[config.mk]
export PLATFORM = ihp-sg13g2
export DESIGN_NAME = adder_selftest
export DESIGN_NICKNAME = d
export VERILOG_FILES = /design/src/rtl/adder_selftest.sv
export SDC_FILE = /design/constraint.sdc
export NUM_CORES = 1
export LEC_CHECK = 0
export ABC_AREA = 1
export CAP_MARGIN = 20
export CELL_PAD_IN_SITES_DETAIL_PLACEMENT = 1
export CELL_PAD_IN_SITES_GLOBAL_PLACEMENT = 1
export CORE_AREA = 18 18 124 127
export DETAILED_ROUTE_END_ITERATION = 8
export DIE_AREA = 0 0 142 145
export DONT_BUFFER_PORTS = 1
export PLACE_DENSITY = 0.76
export SLEW_MARGIN = 20
export SYNTH_ARGS = -nofsm -noshare
export SYNTH_HDL_FRONTEND = slang
export SYNTH_SLANG_ARGS = --single-unit
[constraint.sdc]
create_clock -name clk -period 1.4 [get_ports clk]
set_input_delay 0.07 -clock clk [delete_from_list [all_inputs] [get_ports clk]]
set_output_delay 0.07 -clock clk [all_outputs]
set_load 0.02 [all_outputs]
[src/rtl/adder_selftest.sv]
// Exhaustive self-test sequencer for a WIDTH-bit ripple-carry adder with carry-in/out.
// Walks every (a, b, cin) vector, settles, compares against a reference sum and logs failures.
module adder_selftest #(
    parameter int WIDTH  = 4,
    parameter int SETTLE = 2
) (
    input  logic                 clk,
    input  logic                 rst,
    input  logic                 start,
    input  logic                 abort,
    output logic [WIDTH-1:0]     dut_a,
    output logic [WIDTH-1:0]     dut_b,
    output logic                 dut_cin,
    input  logic [WIDTH-1:0]     dut_sum,
    input  logic                 dut_cout,
    output logic                 busy,
    output logic                 done,
    output logic                 pass,
    output logic [2*WIDTH+1:0]   tests,
    output logic [2*WIDTH+1:0]   errors,
    output logic [WIDTH-1:0]     fail_a,
    output logic [WIDTH-1:0]     fail_b,
    output logic                 fail_cin,
    output logic [WIDTH:0]       fail_sum
);

    localparam int VW = 2*WIDTH + 1;
    localparam int CW = 2*WIDTH + 2;
    localparam int SW = (SETTLE > 1) ? $clog2(SETTLE) : 1;
    localparam logic [SW-1:0] SETTLE_LAST = SW'(SETTLE - 1);

    typedef enum logic [1:0] {
        S_IDLE,
        S_WAIT,
        S_CHECK,
        S_DONE
    } state_t;

    state_t          state_q, state_d;
    logic [VW-1:0]   vec_q, vec_d;
    logic [SW-1:0]   cnt_q, cnt_d;
    logic [CW-1:0]   tests_q, tests_d;
    logic [CW-1:0]   errors_q, errors_d;
    logic [WIDTH-1:0] fail_a_q, fail_a_d;
    logic [WIDTH-1:0] fail_b_q, fail_b_d;
    logic            fail_cin_q, fail_cin_d;
    logic [WIDTH:0]  fail_sum_q, fail_sum_d;

    logic [WIDTH:0]  exp_sum;
    logic            mismatch;
    logic            start_ok;

    always_ff @(posedge clk) begin
        if (rst) begin
            state_q    <= S_IDLE;
            vec_q      <= '0;
            cnt_q      <= '0;
            tests_q    <= '0;
            errors_q   <= '0;
            fail_a_q   <= '0;
            fail_b_q   <= '0;
            fail_cin_q <= 1'b0;
            fail_sum_q <= '0;
        end else begin
            state_q    <= state_d;
            vec_q      <= vec_d;
            cnt_q      <= cnt_d;
            tests_q    <= tests_d;
            errors_q   <= errors_d;
            fail_a_q   <= fail_a_d;
            fail_b_q   <= fail_b_d;
            fail_cin_q <= fail_cin_d;
            fail_sum_q <= fail_sum_d;
        end
    end

    always_comb begin
        state_d = state_q;
        case (state_q)
            S_IDLE:  if (start) state_d = S_WAIT;
            S_WAIT: begin
                if (abort)                    state_d = S_IDLE;
                else if (cnt_q == SETTLE_LAST) state_d = S_CHECK;
            end
            S_CHECK: begin
                if (abort)         state_d = S_IDLE;
                else if (&vec_q)   state_d = S_DONE;
                else               state_d = S_WAIT;
            end
            S_DONE:  if (start) state_d = S_WAIT;
            default: state_d = S_IDLE;
        endcase
    end

    // Case-inequality so X/Z from the adder under test is scored as a mismatch.
    always_comb begin
        exp_sum  = (WIDTH+1)'(vec_q[WIDTH-1:0]) + (WIDTH+1)'(vec_q[2*WIDTH-1:WIDTH])
                 + (WIDTH+1)'(vec_q[2*WIDTH]);
        mismatch = ({dut_cout, dut_sum} !== exp_sum);
        start_ok = start && ((state_q == S_IDLE) || (state_q == S_DONE));
    end

    always_comb begin
        vec_d      = vec_q;
        cnt_d      = cnt_q;
        tests_d    = tests_q;
        errors_d   = errors_q;
        fail_a_d   = fail_a_q;
        fail_b_d   = fail_b_q;
        fail_cin_d = fail_cin_q;
        fail_sum_d = fail_sum_q;
        if (start_ok) begin
            vec_d      = '0;
            cnt_d      = '0;
            tests_d    = '0;
            errors_d   = '0;
            fail_a_d   = '0;
            fail_b_d   = '0;
            fail_cin_d = 1'b0;
            fail_sum_d = '0;
        end else if (state_q == S_WAIT && !abort) begin
            cnt_d = (cnt_q == SETTLE_LAST) ? '0 : cnt_q + 1'b1;
        end else if (state_q == S_CHECK && !abort) begin
            tests_d = tests_q + 1'b1;
            if (mismatch) begin
                errors_d = errors_q + 1'b1;
                if (errors_q == '0) begin
                    fail_a_d   = vec_q[WIDTH-1:0];
                    fail_b_d   = vec_q[2*WIDTH-1:WIDTH];
                    fail_cin_d = vec_q[2*WIDTH];
                    fail_sum_d = {dut_cout, dut_sum};
                end
            end
            if (!(&vec_q)) begin
                vec_d = vec_q + 1'b1;
                cnt_d = '0;
            end
        end
    end

    always_comb begin
        busy     = (state_q == S_WAIT) || (state_q == S_CHECK);
        done     = (state_q == S_DONE);
        pass     = (state_q == S_DONE) && (errors_q == '0);
        dut_a    = vec_q[WIDTH-1:0];
        dut_b    = vec_q[2*WIDTH-1:WIDTH];
        dut_cin  = vec_q[2*WIDTH];
        tests    = tests_q;
        errors   = errors_q;
        fail_a   = fail_a_q;
        fail_b   = fail_b_q;
        fail_cin = fail_cin_q;
        fail_sum = fail_sum_q;
    end

endmodule

==> results of run 1 <==
## cells in the final DEF, fill, tap and decap left out, types with 6 or more instances in the layout
master,instances
sg13g2_nor2b_2,16
sg13g2_a21oi_1,13
sg13g2_nand2_1,34
sg13g2_nor3_1,16
sg13g2_o21ai_1,9
sg13g2_dfrbpq_2,9
sg13g2_nand2b_1,6
sg13g2_nand4_1,15
sg13g2_buf_8,7
sg13g2_nand2_2,19
sg13g2_inv_2,8
sg13g2_nand2b_2,10
sg13g2_tiehi,46
sg13g2_nor2_1,25
sg13g2_nand3_1,11
sg13g2_nor2_2,13
sg13g2_buf_2,9
sg13g2_xnor2_1,8
sg13g2_buf_1,66
sg13g2_buf_4,13
sg13g2_dfrbpq_1,37
sg13g2_inv_1,36
## stage by stage
step           cell area, sq um  TNS (ns)  worst slack (ns)
2_1_floorplan              4991         0           0.03848
3_3_place_gp               5411         0           0.04394
3_5_place_dp               5411   -0.1598          -0.06541
4_1_cts                    5717  -0.02984          -0.01047
5_1_grt                    6009    -3.158           -0.1586
6_report                   6009   -0.1301          -0.02403
## kinds of logic after synthesis
kind of cell | share of synthesized area
other | 0.001559
flip-flops | 0.4840
AND/OR/NAND/NOR | 0.3550
buffers and inverters | 0.07249
XOR/XNOR | 0.03118
AO/OA/AOI/OAI | 0.05573
## layer usage
metal   up-vias  GRT usage  wire length [um]
Metal2     1055     0.1773              6027
Metal3       33     0.1015              4096
Metal4        0          0               155
Metal5        -          0                 0
Metal1     1265          -                 -
## worst min-delay path, cell delays in order
cell,delay [ns]
sg13g2_a21oi_1,0.03
sg13g2_inv_1,0.09
sg13g2_a21oi_1,0.05
## sequential cells by signal, summed over array words and instances (netlist names), 2 cells and up
name / count
fail_b: 4
vec_q: 9
state_q: 2
tests: 10
errors: 10
fail_sum: 5
fail_a: 4
## Yosys cell counts
library cell and n:
sg13g2_buf_8 1, sg13g2_a221oi_1 1, sg13g2_and2_1 2, sg13g2_nor3_1 18
sg13g2_nand3_1 11, sg13g2_a21oi_1 18, sg13g2_nor3_2 2, sg13g2_nor4_1 2
sg13g2_xnor2_1 8, sg13g2_buf_4 1, sg13g2_inv_2 4, sg13g2_and3_1 1
sg13g2_dfrbpq_1 46, sg13g2_nor2b_2 14, sg13g2_nand2_2 7, sg13g2_nor2_2 3
sg13g2_nand4_1 15, sg13g2_buf_1 8, sg13g2_inv_1 39, sg13g2_o21ai_1 9
sg13g2_nand2b_1 6, sg13g2_nor2_1 35, sg13g2_xor2_1 2, sg13g2_nand2_1 46
sg13g2_tiehi 1, sg13g2_nand2b_2 10, sg13g2_nor2b_1 6, sg13g2_nand3b_1 1
## worst max-delay path by stage
stage,startpoint,endpoint,cells past startpoint
final,vec_q[4]$_SDFFE_PP0P_,errors[9]$_SDFFE_PP0P_,15
after global routing,vec_q[4]$_SDFFE_PP0P_,errors[9]$_SDFFE_PP0P_,15
after CTS,vec_q[0]$_SDFFE_PP0P_,fail_b[0]$_SDFFE_PP0P_,13
after detailed placement,errors[1]$_SDFFE_PP0P_,errors[9]$_SDFFE_PP0P_,12
after global placement,errors[1]$_SDFFE_PP0P_,errors[9]$_SDFFE_PP0P_,12
after floorplan,errors[0]$_SDFFE_PP0P_,errors[9]$_SDFFE_PP0P_,12
## timing repair
action	4_1_cts	5_1_grt
gates cloned	0	0
hold endpoints to repair	2	0
resized for setup	17	39
setup buffers	4	16
hold buffers	1	0
pin swaps	6	17
setup endpoints to repair	28	31
## power breakdown
group	switching, W	internal (W)
clock network	0.000310	0.000273
logic	0.000377	0.000320
registers	0.0000549	0.00188
## cell type report
class	instances	area [sq um]	share of cell area
inverters	43	254.0	0.04227
multi-input cells	217	2210	0.3678
clock inverters	2	10.89	0.001812
repair buffers	83	771.1	0.1283
tie cells	46	333.8	0.05556
clock buffers	13	159.7	0.02657
flip-flops and latches	46	2270	0.3777
==> run_results.csv, run 1 <==
group,metric,value,unit
hold_path,hold_path_end,"vec_q[8]$_SDFFE_PP0P_",
detailed_routing,routed_wl,10.28,mm
grt,grt_antenna_before_repair,0,
worst_setup_path,worst-path-max-fanout,4,
timing,timing_max_transition_violations_final,0,
placement,port_buffer_count,0,
placement,gp_congestion,0.4783,
worst_setup_path,required_time_at_the_worst_slack_endpoint,1.51,ns
detailed_routing,detailedRoute.firstPassIterationCount,4,
power_and_ir_drop,powerDensity,535.8,nW/um^2
floorplanning,rows,28,
timing,tightestPinTransition,0.2160,ns
timing,slack_of_the_critical_path,-0.02403,ns
clock_network,cts-root-buf,"sg13g2_buf_4",
synth,synthesis.area,4656,sq um
clock_network,clockBufferDepth,2,
clock_network,number_of_buffers_created_by_cts,9,
synth,synth.ff_latch_count,46,
placement,post-dp-hpwl,7.808,mm
grt,grt_start_max_net_pins,9,
hold_path,worstHoldPathType,"in2reg",
detailed_routing,detail_route.iter0.violations,97,
clock_network,cts.clk_slew.worst_paths,0.05,ns
synth,synth.avg_cell_area,14.69,sq um
finish,antenna_cells_inserted,0,
worst_setup_path,critical_path.most_common_cell,"sg13g2_nand2_2",
finish,final_nets,455,
detailed_routing,number_of_antenna_violating_nets_in_the_routed_design,0,
worst_setup_path,reg2reg_depth,15,
worst_setup_path,startpoint_type,"flop",
floorplanning,taps_inserted,0,
floorplanning,design.die.area,20590,sq um
clock_network,cts.sink_count,46,
timing,rsz_0062_raised_after_global_routing,"true",
timing,hold_ws,0.03824,ns
timing,setup_viol_count_final,12,
grt,overall_global_routing_usage,0.06778,
power_and_ir_drop,design_power_total,0.003220,W
finish,finalNonFillerCells,450,
detailed_routing,vias,2353,
worst_setup_path,setup_slack_on_the_worst_flop_to_flop_path,-0.02,ns
placement,placed_cells,414,
floorplanning,num_io_pins,55,
run,maxCapViolations,0,
detailed_routing,via_to_cell_ratio,5.229,
worst_setup_path,timing.critical_path.buf_inv,2,
grt,first_global_vias,2401,
detailed_routing,remaining_design_rule_violation_count,0,
synth,synth.top_cells.by_area,"sg13g2_dfrbpq_1, sg13g2_nand2_1, sg13g2_nor2_1",
outcome,outcome,"complete, but fails checks",
worst_setup_path,cp_slowest_stage_delay,0.21,ns
power_and_ir_drop,vdd_ir_drop_max,0.005914,V
floorplanning,start_util,0.4166,
worst_setup_path,timing.rr.start,"vec_q[4]$_SDFFE_PP0P_",
synth,post_syn_instances,317,
finish,fillers,817,
detailed_routing,wl_per_cell,22.84,um
floorplanning,core-area,11180,sq um
hold_path,hold_depth,3,
timing,fanout_violations,0,
hold_path,holdCritStartpoint,"rst",
timing,max_slew_headroom,0.9138,
synth,synth_cell_type_count,28,
worst_setup_path,critical-path-top-delay-family,"simple AND/OR/NAND/NOR gates",
floorplanning,die_h,145,um
worst_setup_path,critical_path.slowest_cell,"sg13g2_dfrbpq_2",
timing,min_tclk_post_route,1.424,ns
worst_setup_path,path_cells,"nor2_2, o21ai_1, nand2_2, nand2_2, nand2_2, nand3_1, nand2_1, nand2_2, nand2_2, nand2_2, nand2_2, inv_2, buf_2, nand2_1, a21oi_1",
timing,fin_worst_skew,0.009780,ns
grt,grt_overflow,0,
worst_setup_path,timing.critical_path.arrival,1.53,ns
clock_network,tritoncts,"built",
finish,finish.utilization,0.5377,
finish,post_route_cells_drive_above_1_share,0.2600,
clock_network,worst_skew_pair.late_latency,0.23,ns
clock_network,cts-htree-levels,3,
synth,synth_largest_type_area_fraction,0.4840,
timing,timing.fmax,0.7022,GHz
timing,hold_violations,0,
synth,ys.warnings.count,1,
power_and_ir_drop,power.static_leakage,299.4,nW
worst_setup_path,cp_endpoint_kind,"flop",
worst_setup_path,critical_path_class,"reg2reg",
synth,synth_top_cell_by_area,"sg13g2_dfrbpq_1",
synth,synth_sequential_area_ratio,0.4840,
finish,synthToLayoutAreaGrowth,29.07,%
floorplanning,die-width,142,um
grt,global_route_wire_length_before_repair,15.82,mm
worst_setup_path,worst_r2r_endpoint,"errors[9]$_SDFFE_PP0P_",
timing,min_period_over_period,1.017,
outcome,violations_in_the_final_reports,"setup timing",
Note: power is estimated with default switching activity, not from simulation.
==> run 2, diff against run 1 <==
--- a/config.mk
+++ b/config.mk
@@ -9,11 +9,12 @@
 export CAP_MARGIN = 20
 export CELL_PAD_IN_SITES_DETAIL_PLACEMENT = 1
 export CELL_PAD_IN_SITES_GLOBAL_PLACEMENT = 1
-export CORE_AREA = 18 18 124 127
+export CORE_AREA = 18 18 140 113
 export DETAILED_ROUTE_END_ITERATION = 8
-export DIE_AREA = 0 0 142 145
+export DIE_AREA = 0 0 158 131
 export DONT_BUFFER_PORTS = 1
 export PLACE_DENSITY = 0.76
+export RECOVER_POWER = 50
 export SLEW_MARGIN = 20
 export SYNTH_ARGS = -nofsm -noshare
 export SYNTH_HDL_FRONTEND = slang
==> run 2 against run 1 <==
- sequential share of layout area down 0.95 points
- first-iteration DRC count down 30%
- clock skew down 0.0019 ns
- non-clock buffer count up 10
- the run still ends with setup timing unresolved
- largest power group unchanged
- setup slack worse by 0.024 ns
==> run_results.csv, run 2 (synthesis gave the netlist of run 1 again) <==
group,metric,value,unit
outcome,outcome,"complete, but fails checks",
outcome,violations_in_the_final_reports,"setup timing",
detailed_routing,via_to_cell_ratio,5.176,
placement,gp_congestion,0.4859,
grt,grt_overflow,0,
power_and_ir_drop,powerDensity,527.1,nW/um^2
timing,timing.fmax,0.6906,GHz
worst_setup_path,critPathLaunch,"vec_q[4]$_SDFFE_PP0P_",
timing,tightestPinTransition,0.2126,ns
worst_setup_path,critical_path_class,"reg2reg",
floorplanning,taps_inserted,0,
floorplanning,die_h,131,um
detailed_routing,vias,2381,
detailed_routing,remaining_design_rule_violation_count,0,
floorplanning,num_io_pins,55,
worst_setup_path,critPathCapture,"fail_b[2]$_SDFFE_PP0P_",
grt,first_global_vias,2454,
timing,timing_max_transition_violations_final,0,
placement,post-dp-hpwl,8.268,mm
timing,min_tclk_post_route,1.448,ns
clock_network,tritoncts,"built",
finish,fillers,792,
timing,setup_viol_count_final,14,
finish,final_nets,465,
finish,antenna_cells_inserted,0,
finish,finish.utilization,0.5591,
clock_network,clockBufferDepth,2,
power_and_ir_drop,power.static_leakage,282.5,nW
finish,post_route_cells_drive_above_1_share,0.2587,
floorplanning,rows,24,
run,maxCapViolations,0,
detailed_routing,routed_wl,10.73,mm
worst_setup_path,worst-path-max-fanout,8,
grt,overall_global_routing_usage,0.06771,
clock_network,cts.clk_slew.worst_paths,0.05,ns
finish,final_cell_mix,"sg13g2_buf_1, sg13g2_tiehi, sg13g2_dfrbpq_1, sg13g2_inv_1, sg13g2_nand2_1",
finish,synthToLayoutAreaGrowth,32.31,%
clock_network,worst_skew_pair.late_latency,0.24,ns
placement,port_buffer_count,0,
finish,postLayoutCellArea,6160,sq um
power_and_ir_drop,vdd_ir_drop_max,0.008705,V
timing,fanout_violations,0,
placement,detailed_place.area,5400,sq um
worst_setup_path,worst_r2r_endpoint,"fail_b[2]$_SDFFE_PP0P_",
grt,grt_antenna_before_repair,0,
worst_setup_path,timing.rr.start,"vec_q[4]$_SDFFE_PP0P_",
timing,max_slew_headroom,0.9152,
floorplanning,die-width,158,um
timing,fin_worst_skew,0.007871,ns
timing,min_period_over_period,1.034,
worst_setup_path,setup_slack_on_the_worst_flop_to_flop_path,-0.05,ns
clock_network,cts.sink_count,46,
grt,global_route_wire_length_before_repair,15.97,mm
floorplanning,start_util,0.4226,
hold_path,worstHoldPathType,"in2reg",
detailed_routing,detailedRoute.firstPassIterationCount,4,
power_and_ir_drop,design_power_total,0.003247,W
clock_network,number_of_buffers_created_by_cts,9,
detailed_routing,detail_route.iter0.violations,68,
floorplanning,design.die.area,20700,sq um
detailed_routing,number_of_antenna_violating_nets_in_the_routed_design,0,
worst_setup_path,cp_endpoint_kind,"flop",
worst_setup_path,startpoint_type,"flop",
worst_setup_path,required_time_at_the_worst_slack_endpoint,1.52,ns
floorplanning,core-area,11020,sq um
timing,hold_violations,0,
timing,rsz_0062_raised_after_global_routing,"true",
clock_network,cts-root-buf,"sg13g2_buf_4",
timing,fin_setup_tns,-0.4325,ns
detailed_routing,wl_per_cell,23.32,um
finish,final_common_cell,"sg13g2_buf_1",
timing,slack_of_the_critical_path,-0.04803,ns
timing,hold_ws,0.05878,ns
worst_setup_path,reg2reg_depth,14,
worst_setup_path,timing.critical_path.arrival,1.57,ns
clock_network,cts-htree-levels,3,
grt,grt_start_max_net_pins,9,
## run 2: area by class of cell
type	count	area, sq um	area share
Tie cell	46	333.8	0.05420
Inverter	43	261.3	0.04242
Multi-Input combinational cell	217	2237	0.3632
Clock buffer	13	159.7	0.02592
Sequential cell	46	2268	0.3682
Clock inverter	2	10.89	0.001767
Timing Repair Buffer	93	889.1	0.1443
## run 2: worst min path at each step
stage                     startpoint  cells after the start                 endpoint
after detailed placement         rst                      1  state_q[1]$_SDFFE_PP0P_
after floorplan                  rst                      1  state_q[1]$_SDFFE_PP0P_
final                            rst                      3    tests[0]$_SDFFE_PP0P_
after CTS                        rst                      3    tests[0]$_SDFFE_PP0P_
after global routing             rst                      3    tests[0]$_SDFFE_PP0P_
after global placement           rst                      1  state_q[0]$_SDFFE_PP0P_
## run 2: metrics by stage
stage	std cells	worst slack [ns]
floorplan	362	0.03848
global placement	417	0.01741
detailed placement	417	-0.07459
CTS	441	-0.03537
global route	460	-0.1547
finish	460	-0.04803
## run 2: timing repair
item	in CTS	in global routing
setup buffers	8	21
setup endpoints to repair	33	36
hold endpoints to repair	2	0
hold buffers	1	0
gates resized for setup	24	51
pin swaps	7	17
## run 2: where the power goes
part | internal, W | switching (W) | total [W]
logic | 0.000330 | 0.000384 | 0.000714
registers | 0.00189 | 0.0000616 | 0.00195
clock network | 0.000273 | 0.000312 | 0.000585
## run 2: critical path, stage by stage, from the launching register on
cell,delay (ns)
sg13g2_dfrbpq_2,0.21
sg13g2_nor2_2,0.05
sg13g2_o21ai_1,0.11
sg13g2_nand2_2,0.10
sg13g2_nand2_2,0.05
sg13g2_nand2_2,0.07
sg13g2_nand2_2,0.04
sg13g2_xnor2_1,0.09
sg13g2_nor2b_2,0.12
sg13g2_nand2_2,0.09
sg13g2_nand3_1,0.06
sg13g2_buf_4,0.13
sg13g2_buf_16,0.09
sg13g2_nand2b_1,0.05
sg13g2_nor2b_2,0.08
## run 2: metal layers
metal / routed length (um) / vias up / GRT usage
Metal5: 15 / - / 0
Metal4: 115 / 2 / 0
Metal3: 4601 / 26 / 0.1094
Metal2: 5994 / 1067 / 0.1668
Metal1: - / 1286 / -
==> run 3, diff against run 2 <==
--- a/config.mk
+++ b/config.mk
@@ -13,7 +13,7 @@
 export DETAILED_ROUTE_END_ITERATION = 8
 export DIE_AREA = 0 0 158 131
 export DONT_BUFFER_PORTS = 1
-export PLACE_DENSITY = 0.76
+export PLACE_DENSITY = 0.78
 export RECOVER_POWER = 50
 export SLEW_MARGIN = 20
 export SYNTH_ARGS = -nofsm -noshare
==> run 3 against run 2 <==
- final area rose by 2.0%
- total power increased by 1.7%
- clock skew down 0.0035 ns
- global-route usage increased by 0.091 points
- register-to-register slack worse by 0.04 ns
- sequential power barely moved
- largest cell class is now multi-input gates
- clock power increased by 1%
- via count rose by 0.25%
- cell count is 0.87% higher
- hold slack worse by 0.0020 ns
- critical path type unchanged
- routed wire length is 2.5% higher
- combinational power rose by 6.4%
- the flow still finishes with violations (setup timing)
==> run_results.csv, run 3 (synthesis gave the netlist of run 1 again) <==
group,metric,value,unit
detailed_routing,metal3_length,4.782,mm
outcome,violations_in_the_final_reports,"setup timing",
power_and_ir_drop,power.share.switching,0.2329,
finish,synthToLayoutAreaGrowth,35.00,%
timing,setup_viol_count_final,25,
clock_network,number_of_buffers_created_by_cts,9,
floorplanning,rows,24,
detailed_routing,routed_wl,10.99,mm
finish,fillers,778,
timing,hold_violations,0,
worst_setup_path,critical_path_class,"reg2reg",
detailed_routing,wl_per_cell,23.69,um
timing,tightestPinTransition,0.2128,ns
worst_setup_path,timing.critical_path.arrival,1.61,ns
placement,gp_congestion,0.4849,
detailed_routing,remaining_design_rule_violation_count,0,
floorplanning,start_util,0.4226,
grt,grt_antenna_before_repair,0,
hold_path,worstHoldPathType,"in2reg",
grt,grt_start_max_net_pins,9,
detailed_routing,detailedRoute.firstPassIterationCount,4,
worst_setup_path,cp_endpoint_kind,"flop",
clock_network,worst_skew_pair.late_latency,0.24,ns
floorplanning,design.die.area,20700,sq um
detailed_routing,number_of_antenna_violating_nets_in_the_routed_design,0,
worst_setup_path,setup_slack_on_the_worst_flop_to_flop_path,-0.09,ns
grt,grt_overflow,0,
power_and_ir_drop,power.net_switching,0.0007686,W
timing,min_tclk_post_route,1.486,ns
worst_setup_path,worst-path-max-fanout,6,
grt,overall_global_routing_usage,0.06862,
power_and_ir_drop,power.static_leakage,276.7,nW
clock_network,cts.clk_slew.worst_paths,0.05,ns
detailed_routing,detail_route.iter0.violations,66,
power_and_ir_drop,power.clock.fraction,0.180,
run,maxCapViolations,0,
timing,timing.fmax,0.6731,GHz
clock_network,clockBufferDepth,2,
timing,fanout_violations,0,
detailed_routing,via_to_cell_ratio,5.144,
timing,rsz_0062_raised_after_global_routing,"true",
power_and_ir_drop,comb_power_share,0.230,
floorplanning,core-area,11020,sq um
power_and_ir_drop,vdd_ir_drop_max,0.007705,V
detailed_routing,metal4RoutedLength,90,um
clock_network,cts.sink_count,46,
grt,first_global_vias,2495,
timing,fin_setup_tns,-1.405,ns
timing,timing_max_transition_violations_final,0,
finish,final_common_cell,"sg13g2_buf_1",
outcome,outcome,"complete, but fails checks",
floorplanning,num_io_pins,55,
timing,slack_of_the_critical_path,-0.08560,ns
finish,final_nets,468,
worst_setup_path,required_time_at_the_worst_slack_endpoint,1.53,ns
clock_network,cts-htree-levels,3,
power_and_ir_drop,design_power_total,0.003300,W
timing,min_period_over_period,1.061,
power_and_ir_drop,p_seq_frac,0.590,
detailed_routing,metal2Wirelength,6.120,mm
power_and_ir_drop,powerDensity,525.1,nW/um^2
finish,antenna_cells_inserted,0,
detailed_routing,vias,2387,
floorplanning,die_h,131,um
power_and_ir_drop,power.internal,0.002532,W
placement,post-dp-hpwl,8.098,mm
finish,final_cell_mix,"sg13g2_buf_1, sg13g2_tiehi, sg13g2_inv_1, sg13g2_dfrbpq_1, sg13g2_nand2_1",
grt,global_route_wire_length_before_repair,15.98,mm
finish,post_route_cells_drive_above_1_share,0.2845,
worst_setup_path,startpoint_type,"flop",
timing,fin_worst_skew,0.004401,ns
floorplanning,die-width,158,um
clock_network,cts-root-buf,"sg13g2_buf_4",
timing,max_slew_headroom,0.9151,
placement,port_buffer_count,0,
floorplanning,taps_inserted,0,
clock_network,tritoncts,"built",
-- run 3: cell count changes in the layout (fill, tap and decap cells not counted), sizes merged --
cell and change:
buf +4
-- run 3: layout make-up --
type | count | area (sq um) | area share
Multi-Input combinational cell | 217 | 2286 | 0.3637
Inverter | 43 | 257.6 | 0.04099
Timing Repair Buffer | 96 | 958.0 | 0.1524
Sequential cell | 46 | 2272 | 0.3614
Clock buffer | 14 | 166.9 | 0.02656
Tie cell | 46 | 333.8 | 0.05312
Clock inverter | 2 | 10.89 | 0.001732
-- run 3: per-stage QoR --
| step | utilization | setup WS [ns] | area (sq um) | instances | hold WS, ns |
|---|---|---|---|---|---|
| detailed placement | 0.4870 | -0.08075 | 5365 | 410 | 0.1316 |
| global route | 0.5705 | -0.2126 | 6285 | 464 | 0.04023 |
| finish | 0.5705 | -0.08560 | 6285 | 464 | 0.05681 |
| CTS | 0.5273 | -0.05559 | 5810 | 435 | 0.05477 |
| global placement | 0.4870 | -0.02406 | 5365 | 410 | 0.1304 |
| floorplan | - | 0.03848 | 4991 | 362 | 0.1258 |
-- run 3: worst paths after layout --
| kind | start | to | depth (start not counted) |
|---|---|---|---|
| worst min register to register | errors[3]$_SDFFE_PP0P_ | errors[3]$_SDFFE_PP0P_ | 2 |
| worst max-delay path | vec_q[4]$_SDFFE_PP0P_ | fail_b[3]$_SDFFE_PP0P_ | 14 |
| worst min-delay path | rst | tests[0]$_SDFFE_PP0P_ | 3 |
| worst max register to register | vec_q[4]$_SDFFE_PP0P_ | fail_b[3]$_SDFFE_PP0P_ | 14 |
-- run 3: routing by layer --
layer   GRT usage  vias to the layer above  part of all wire
Metal2     0.1630                     1070              0.56
Metal1          -                     1296                 -
Metal5          0                        -                 0
Metal4          0                        0            0.0082
Metal3     0.1157                       21              0.44
-- run 3: what timing repair did --
item,4_1_cts,5_1_grt
hold endpoints to repair,2,0
setup buffers,8,30
resized for setup,34,49
hold buffers,1,0
setup endpoints to repair,29,34
pin swaps,8,18
-- run 3: worst max-delay path, cell delays in order (launching register included) --
cell,delay [ns]
sg13g2_dfrbpq_2,0.22
sg13g2_nor2_2,0.06
sg13g2_o21ai_1,0.12
sg13g2_nand2_2,0.10
sg13g2_nand2_2,0.05
sg13g2_nand2_2,0.09
sg13g2_nand2_2,0.05
sg13g2_xnor2_1,0.09
sg13g2_nor2b_2,0.13
sg13g2_nand2_2,0.09
sg13g2_nand3_1,0.06
sg13g2_buf_4,0.12
sg13g2_buf_8,0.09
sg13g2_nand2b_2,0.05
sg13g2_nor2b_2,0.08
-- run 3: power groups by stage --
stage / logic [W] / clock network [W] / registers (W)
3_3_place_gp: 0.000579 / 0 / 0.00197
6_report: 0.000760 / 0.000593 / 0.00195
3_5_place_dp: 0.000600 / 0 / 0.00197
2_1_floorplan: 0.000426 / 0 / 0.00197
4_1_cts: 0.000666 / 0.000612 / 0.00194
5_1_grt: 0.000827 / 0.000675 / 0.00195
